===== config.mk =====
export PLATFORM = ihp-sg13g2
export DESIGN_NAME = gray_to_bin_stream
export DESIGN_NICKNAME = d
export VERILOG_FILES = /design/src/rtl/gray_pkg.sv /design/src/rtl/gray_to_bin_stream_pipe_stage.sv /design/src/rtl/gray_to_bin_stream.sv
export SDC_FILE = /design/constraint.sdc
export NUM_CORES = 1
export LEC_CHECK = 0
export ABC_AREA = 1
export BUFFER_PORTS_ARGS = -buffer_cell sg13g2_buf_4
export CORE_MARGIN = 20
export CORE_UTILIZATION = 45
export CTS_BUF_LIST = sg13g2_buf_8
export DETAILED_ROUTE_END_ITERATION = 8
export HOLD_SLACK_MARGIN = 0.05
export PLACE_DENSITY_LB_ADDON = 0.15
export SYNTH_ARGS = -nofsm -noshare
export SYNTH_HDL_FRONTEND = slang
export SYNTH_HIERARCHICAL = 1
export SYNTH_SLANG_ARGS = --single-unit

===== constraint.sdc =====
create_clock -name clk -period 1.05 [get_ports clk]
set_input_delay 0.0525 -clock clk [delete_from_list [all_inputs] [get_ports clk]]
set_output_delay 0.0525 -clock clk [all_outputs]
set_load 0.005 [all_outputs]

===== src/rtl/gray_pkg.sv =====
// Shared Gray-code helpers for the Gray converters and decoders.
// Functions work at MAX_W; callers zero-extend narrower words and truncate the result.
package gray_pkg;

  localparam int DEFAULT_W = 4;
  localparam int MAX_W     = 16;

  function automatic logic [MAX_W-1:0] bin2gray(input logic [MAX_W-1:0] b);
    return b ^ (b >> 1);
  endfunction

  // A zero-extended Gray word decodes to the same zero-extended binary word.
  function automatic logic [MAX_W-1:0] gray2bin(input logic [MAX_W-1:0] g);
    logic [MAX_W-1:0] b;
    b[MAX_W-1] = g[MAX_W-1];
    for (int i = MAX_W - 2; i >= 0; i--) begin
      b[i] = b[i+1] ^ g[i];
    end
    return b;
  endfunction

  function automatic logic [4:0] popcount(input logic [MAX_W-1:0] v);
    logic [4:0] n;
    n = '0;
    for (int i = 0; i < MAX_W; i++) begin
      n = n + {4'd0, v[i]};
    end
    return n;
  endfunction

endpackage


===== src/rtl/gray_to_bin_stream_pipe_stage.sv =====
// Single valid/ready register slice; accepts whenever empty or draining.
module pipe_stage #(
  parameter int W = 8
) (
  input  logic         clk,
  input  logic         rst,
  input  logic         in_valid,
  output logic         in_ready,
  input  logic [W-1:0] in_data,
  output logic         out_valid,
  input  logic         out_ready,
  output logic [W-1:0] out_data
);

  assign in_ready = !out_valid || out_ready;

  always_ff @(posedge clk or posedge rst) begin
    if (rst) begin
      out_valid <= 1'b0;
      out_data  <= '0;
    end else if (in_ready) begin
      out_valid <= in_valid;
      if (in_valid) begin
        out_data <= in_data;
      end
    end
  end

endmodule


===== src/rtl/gray_to_bin_stream.sv =====
// Two-stage streaming Gray-to-binary decoder with step-error detection
// and a saturating step-error counter.
module gray_to_bin_stream
  import gray_pkg::*;
#(
  parameter int WIDTH = DEFAULT_W,
  parameter int CNT_W = 8
) (
  input  logic             clk,
  input  logic             rst,
  input  logic             in_valid,
  output logic             in_ready,
  input  logic [WIDTH-1:0] in_gray,
  output logic             out_valid,
  input  logic             out_ready,
  output logic [WIDTH-1:0] out_bin,
  output logic             out_step_err,
  output logic [CNT_W-1:0] err_count
);

  logic             s1_in_ready;
  logic             s1_valid;
  logic             s1_err;
  logic             s2_in_ready;
  logic [WIDTH-1:0] s1_gray;
  logic [WIDTH-1:0] s2_bin_next;
  logic [WIDTH-1:0] prev_gray;
  logic             have_prev;
  logic             step_err;
  logic             in_fire;
  logic             out_fire;

  // Hold the input closed for the whole time reset is asserted.
  assign in_ready = s1_in_ready && !rst;
  assign in_fire  = in_valid && in_ready;
  assign out_fire = out_valid && out_ready;

  assign step_err    = have_prev && (popcount(MAX_W'(in_gray ^ prev_gray)) != 5'd1);
  assign s2_bin_next = WIDTH'(gray2bin(MAX_W'(s1_gray)));

  pipe_stage #(.W(WIDTH + 1)) u_s1 (
    .clk       (clk),
    .rst       (rst),
    .in_valid  (in_valid),
    .in_ready  (s1_in_ready),
    .in_data   ({in_gray, step_err}),
    .out_valid (s1_valid),
    .out_ready (s2_in_ready),
    .out_data  ({s1_gray, s1_err})
  );

  pipe_stage #(.W(WIDTH + 1)) u_s2 (
    .clk       (clk),
    .rst       (rst),
    .in_valid  (s1_valid),
    .in_ready  (s2_in_ready),
    .in_data   ({s2_bin_next, s1_err}),
    .out_valid (out_valid),
    .out_ready (out_ready),
    .out_data  ({out_bin, out_step_err})
  );

  always_ff @(posedge clk or posedge rst) begin
    if (rst) begin
      prev_gray <= '0;
      have_prev <= 1'b0;
    end else if (in_fire) begin
      prev_gray <= in_gray;
      have_prev <= 1'b1;
    end
  end

  always_ff @(posedge clk or posedge rst) begin
    if (rst) begin
      err_count <= '0;
    end else if (out_fire && out_step_err && (err_count != {CNT_W{1'b1}})) begin
      err_count <= err_count + CNT_W'(1);
    end
  end

endmodule


# After elaboration in Yosys (flattened, before gate mapping)

Index checks and enable logic that the tools add are counted.
Widths: inputs -> output; s select.

Flip-flop bits (word level): 25
Logic and storage cells: 42
Output and inout bits: 15

Bitwise operators: 4
Equal/unequal tests: 2
Reductions and logical operators: 13
$add $sub $neg: 16

Operator list:

| cell                | number |
|---|---|
| $add 5x1->5 const B | 11 |
| $add 8x1->8 const B | 1 |
| $ne 8x8->1 const B  | 1 |
| $logic_and 1x1->1   | 6 |
| $add 4x1->5 const B | 1 |
| $ne 5x1->1 const B  | 1 |
| $add 3x1->4         | 1 |
| $reduce_and 2->1    | 2 |
| $xor 4x4->4         | 1 |
| $add 2x1->3         | 1 |
| $logic_not 1->1     | 3 |
| $xor 1x1->1         | 3 |
| $add 1x1->2         | 1 |
| $logic_or 1x1->1    | 2 |

# Depth between registers and ports, before layout

Depth in word-level cells: 18
Mapped depth: 8
Gate-level depth less buffers: 8

# Cells and area by module

The synthesis kept the hierarchy.

Modules (own cells, without submodules):

| module             | area an instance (um2) | cells an instance | times used |
|---|---|---|---|
| gray_to_bin_stream | 1281.0                 | 80                | 1 |
| pipe_stage         | 457.2                  | 26                | 2 |

# Least setup slack after synthesis

OpenSTA, ideal clock, no wires.

Kind: register -> register
Start: register err_count[0]
End: register err_count[5]
Period minus slack after synthesis: 1007 ps
Data required time: 932 ps
Slack: 43 ps
Arrival time: 889 ps
Setup time: 118 ps
Cell stages (with the launch flop): 8
Buffers on the path: 1
Cell sequence: dfrbpq_1 nand3_1 nor3_2 nand4_1 buf_4 nand2_2 nand2_1 nand2_1

Word-level cells in the longest chain between the ends: 2
Elaborated cells on any way between the ends: 3

RTL lines:

| element                                                             | RTL line                 | source |
|---|---|---|
| start, declared                                                     | gray_to_bin_stream.sv:18 | `output logic [CNT_W-1:0] err_count` |
| start signal, assigned                                              | gray_to_bin_stream.sv:77 | `err_count <= err_count + CNT_W'(1);` |
| parallel branches: the longest is 2 deep, another holds $add 8x1->8 | -                        |  |

Several ways; the timed one is not identified.
A chain may end at the register's enable or synchronous reset.

# Worst setup path in the final report

Start: register err_count[2]
End: register err_count[1]

Word-level cells in the longest chain between the ends: 2

RTL lines:

| element           | RTL line                 | source |
|---|---|---|
| $ne 8x8->1        | gray_to_bin_stream.sv:76 | `end else if (out_fire && out_step_err && (err_count != {CNT_W{1'b1}})) begin` |
| $logic_and 1x1->1 | gray_to_bin_stream.sv:76 |  |

No other way between the ends.

==> key figures <==
Outcome
  – Status: finished clean

Critical path
  – RR Endpoint: err_count[1]
  – Cell mode on critical path: nand3_1
  – Crit Path Class: reg2reg
  – Crit path DAT: a little under 1000 ps
  – Critical path, cell by cell: nand3_1 -> nor3_2 -> nand4_1 -> buf_2 -> buf_1 -> nand3_1 -> nand2_1
  – Reg2reg start: err_count[2]
  – CP required: 1080 ps
  – Startpoint types: register
  – Slowest Stage Delay on Critical Path: ~210 ps
  – R2R cell count: 7
  – Critical path's slowest cell: dfrbpq_1
  – CP endpoint kind: register
  – R2R Setup Slk: just over 100 ps
  – Crit Path Max Fanout: 8

Clock tree
  – Num CTS Buffers: 5
  – Worst-path clk slew: around 30 ps
  – Worst-case clock buffer depth: 2
  – CTS tree: built
  – Worst skew pair latency: roughly 140 ps
  – CTS H-tree lvls: 2
  – Clk root buf: buf_8
  – Clk sinks: 25

STA
  – Final setup margin: between 100 and 150 ps
  – Max-slew violations: 0
  – Worst hold margin: ~100 ps
  – Fmax: ~1100 MHz
  – Worst Tran Pin Value: 184.3 ps
  – Min cycle time layout: around 950 ps
  – Number of max-fanout violations in the final report: 0
  – Crit share post-route: between 90% and 100%
  – Relative slew slack: between 90% and 100%
  – Final setup fails: 0
  – Max Clock Skew: 3.068 ps
  – Final Hold Vio Count: 0
  – Sum Neg Setup Slack: 0 ps

Synth
  – Post-synth top area share: between 50% and 60%
  – Area contributors post-synth: dfrbpq_1, nand2_1, nand3_1
  – Distinct cells, synth: 20
  – Warnings, synthesis: 5
  – Yosys reg bits: 25
  – Mapped Nets: 140
  – Mean post-synth cell area: 16.63 um2
  – Count leader, synth: nand2_1
  – Register area share after synthesis: a little under three fifths
  – Synth cell count leaders: nand2_1, dfrbpq_1, nand3_1
  – Area leader, netlist: dfrbpq_1
  – Mapped Cells: 132
  – Mapped cell area: around 2200 um2
  – Synth Flop Type: dfrbpq_1

Floorplan
  – Num ports: 23
  – Initial Util: around half
  – Row cnt: 17
  – Die area: between 10,000 and 15,000 um2
  – N_taps: 0
  – Chip height: 109.8 um
  – Core area: 4473 um2
  – Die width: ~110 um

Hold path
  – Hold Path Class: in2reg
  – Worst hold stages: 3
  – WHS Endpoint: u_s1/out_data[3]
  – Hold_sp: in_gray[2]

Global route
  – Pin count of the biggest net entering global routing: 9
  – First-pass GRT wire length: about 5800 um
  – Initial antenna violation count: 0
  – GRT Total Usage: between 4 and 5%
  – Number of global-route vias before repair: 1,000
  – Grt ovf: 0

Placement
  – DP Worst Slack: 71.68 ps
  – Number of port buffers: 22
  – Global placer's final weighted congestion: between 0.5 and 0.6
  – Dpl hpwl: roughly 2700 um
  – Dpl cell area: between 2000 and 3000 um2

Run
  – MaxCap Viol Count: 0

Layout
  – Area delta synth->final: 23.88%
  – Post-route cell area: roughly 2700 um2
  – Share of layout cells above drive strength 1: around a quarter
  – Final #Nets: around 180
  – Ant diodes: 0

Routing
  – Final WL: between 3000 and 4000 um
  – DR vias: ~920
  – Iteration-0 DRC Markers: 46
  – Per-cell routed wire length: ~20 um
  – DRC viols: 0
  – Pre-antenna DRT Iters: 4
  – Routed Antenna Nets: 0
  – Routed vias/inst: roughly 5.4

Pwr
  – Pwr/cell area: between 1000 and 1500 nW/um2
  – Peak supply drop: 29.55 mV
  – Post-layout total power: 2.816 mW
  – Static leakage: 128.8 nW
==> kinds of logic after synthesis <==
kind of cell | after synthesis | share of synthesized area [%]
multiplexers | 4 | 3.306
AND/OR/NAND/NOR | 74 | 28.02
buffers and inverters | 14 | 4.463
XOR/XNOR | 9 | 5.950
flip-flops | 25 | 55.79
AO/OA/AOI/OAI | 6 | 2.479
==> power breakdown <==
| part | internal (mW) | total, mW | switching (mW) |
|---|---|---|---|
| Clock | 0.360 | 0.596 | 0.236 |
| Combinational | 0.309 | 0.565 | 0.256 |
| Sequential | 1.56 | 1.65 | 0.0903 |
| Total | 2.23 | 2.82 | 0.583 |
==> layout by cell type (no fill, tap or decap) <==
| cell type | instances |
|---|---|
| a21oi_1 | 4 |
| buf_1 | 7 |
| buf_2 | 3 |
| buf_4 | 22 |
| buf_8 | 5 |
| dfrbpq_1 | 25 |
| inv_1 | 13 |
| inv_2 | 1 |
| inv_4 | 2 |
| mux2_1 | 4 |
| nand2_1 | 38 |
| nand2_2 | 5 |
| nand2b_1 | 1 |
| nand3_1 | 20 |
| nand4_1 | 1 |
| nor2_1 | 3 |
| nor2b_1 | 3 |
| nor3_2 | 2 |
| o21ai_1 | 2 |
| or2_1 | 1 |
| xnor2_1 | 4 |
| xor2_1 | 5 |
==> repair_timing <==
item / CTS / global route
setup endpoints to repair: 0 / 8
resized for setup: 0 / 3
setup buffers: 0 / 2
hold buffers: 0 / 0
==> state kept, by name, summed over array words and instances (netlist names) <==
register	count
have_prev	1
u_s1/out_data	5
u_s1/out_valid	1
err_count	8
u_s2/out_valid	1
u_s2/out_data	5
prev_gray	4
==> metrics by stage <==
stage / std cells / util [%]
2_1_floorplan: 132 / -
3_5_place_dp: 161 / 57.24
3_3_place_gp: 161 / 57.24
6_report: 171 / 60.81
4_1_cts: 169 / 60.24
5_1_grt: 171 / 60.81
==> metal layers <==
metal	GRT usage [%]	vias to the layer above	wire length [um]
Metal5	0	-	0
Metal4	0	0	13
Metal3	7.120	6	1614
Metal2	11.06	393	1874
Metal1	-	525	-
==> critical path, delay by kind of cell, from the launching register on <==
family	cells	cell delay (ps)
buffers and inverters	2	210
flip-flops	1	210
AND/OR/NAND/NOR	5	410
==> area by class of cell <==
cell class	count	area (um2)
Sequential cell	25	1225
Multi-Input combinational cell	93	880.0
Fill cell	235	1753
Inverter	13	83.46
Clock inverter	3	16.33
Timing Repair Buffer	32	397.4
Clock buffer	5	117.9
==> worst max-delay path by stage <==
stage | startpoint | to | slack [ps] | cells after the start
2_1_floorplan | err_count[0] | err_count[5] | 40 | 7
3_3_place_gp | err_count[2] | err_count[2] | 110 | 7
3_5_place_dp | err_count[2] | err_count[7] | 70 | 6
4_1_cts | err_count[2] | err_count[7] | 60 | 6
5_1_grt | err_count[2] | err_count[2] | -6 | 7
6_report | err_count[2] | err_count[1] | 100 | 7
No activity file was read; power rests on OpenSTA's default activity.
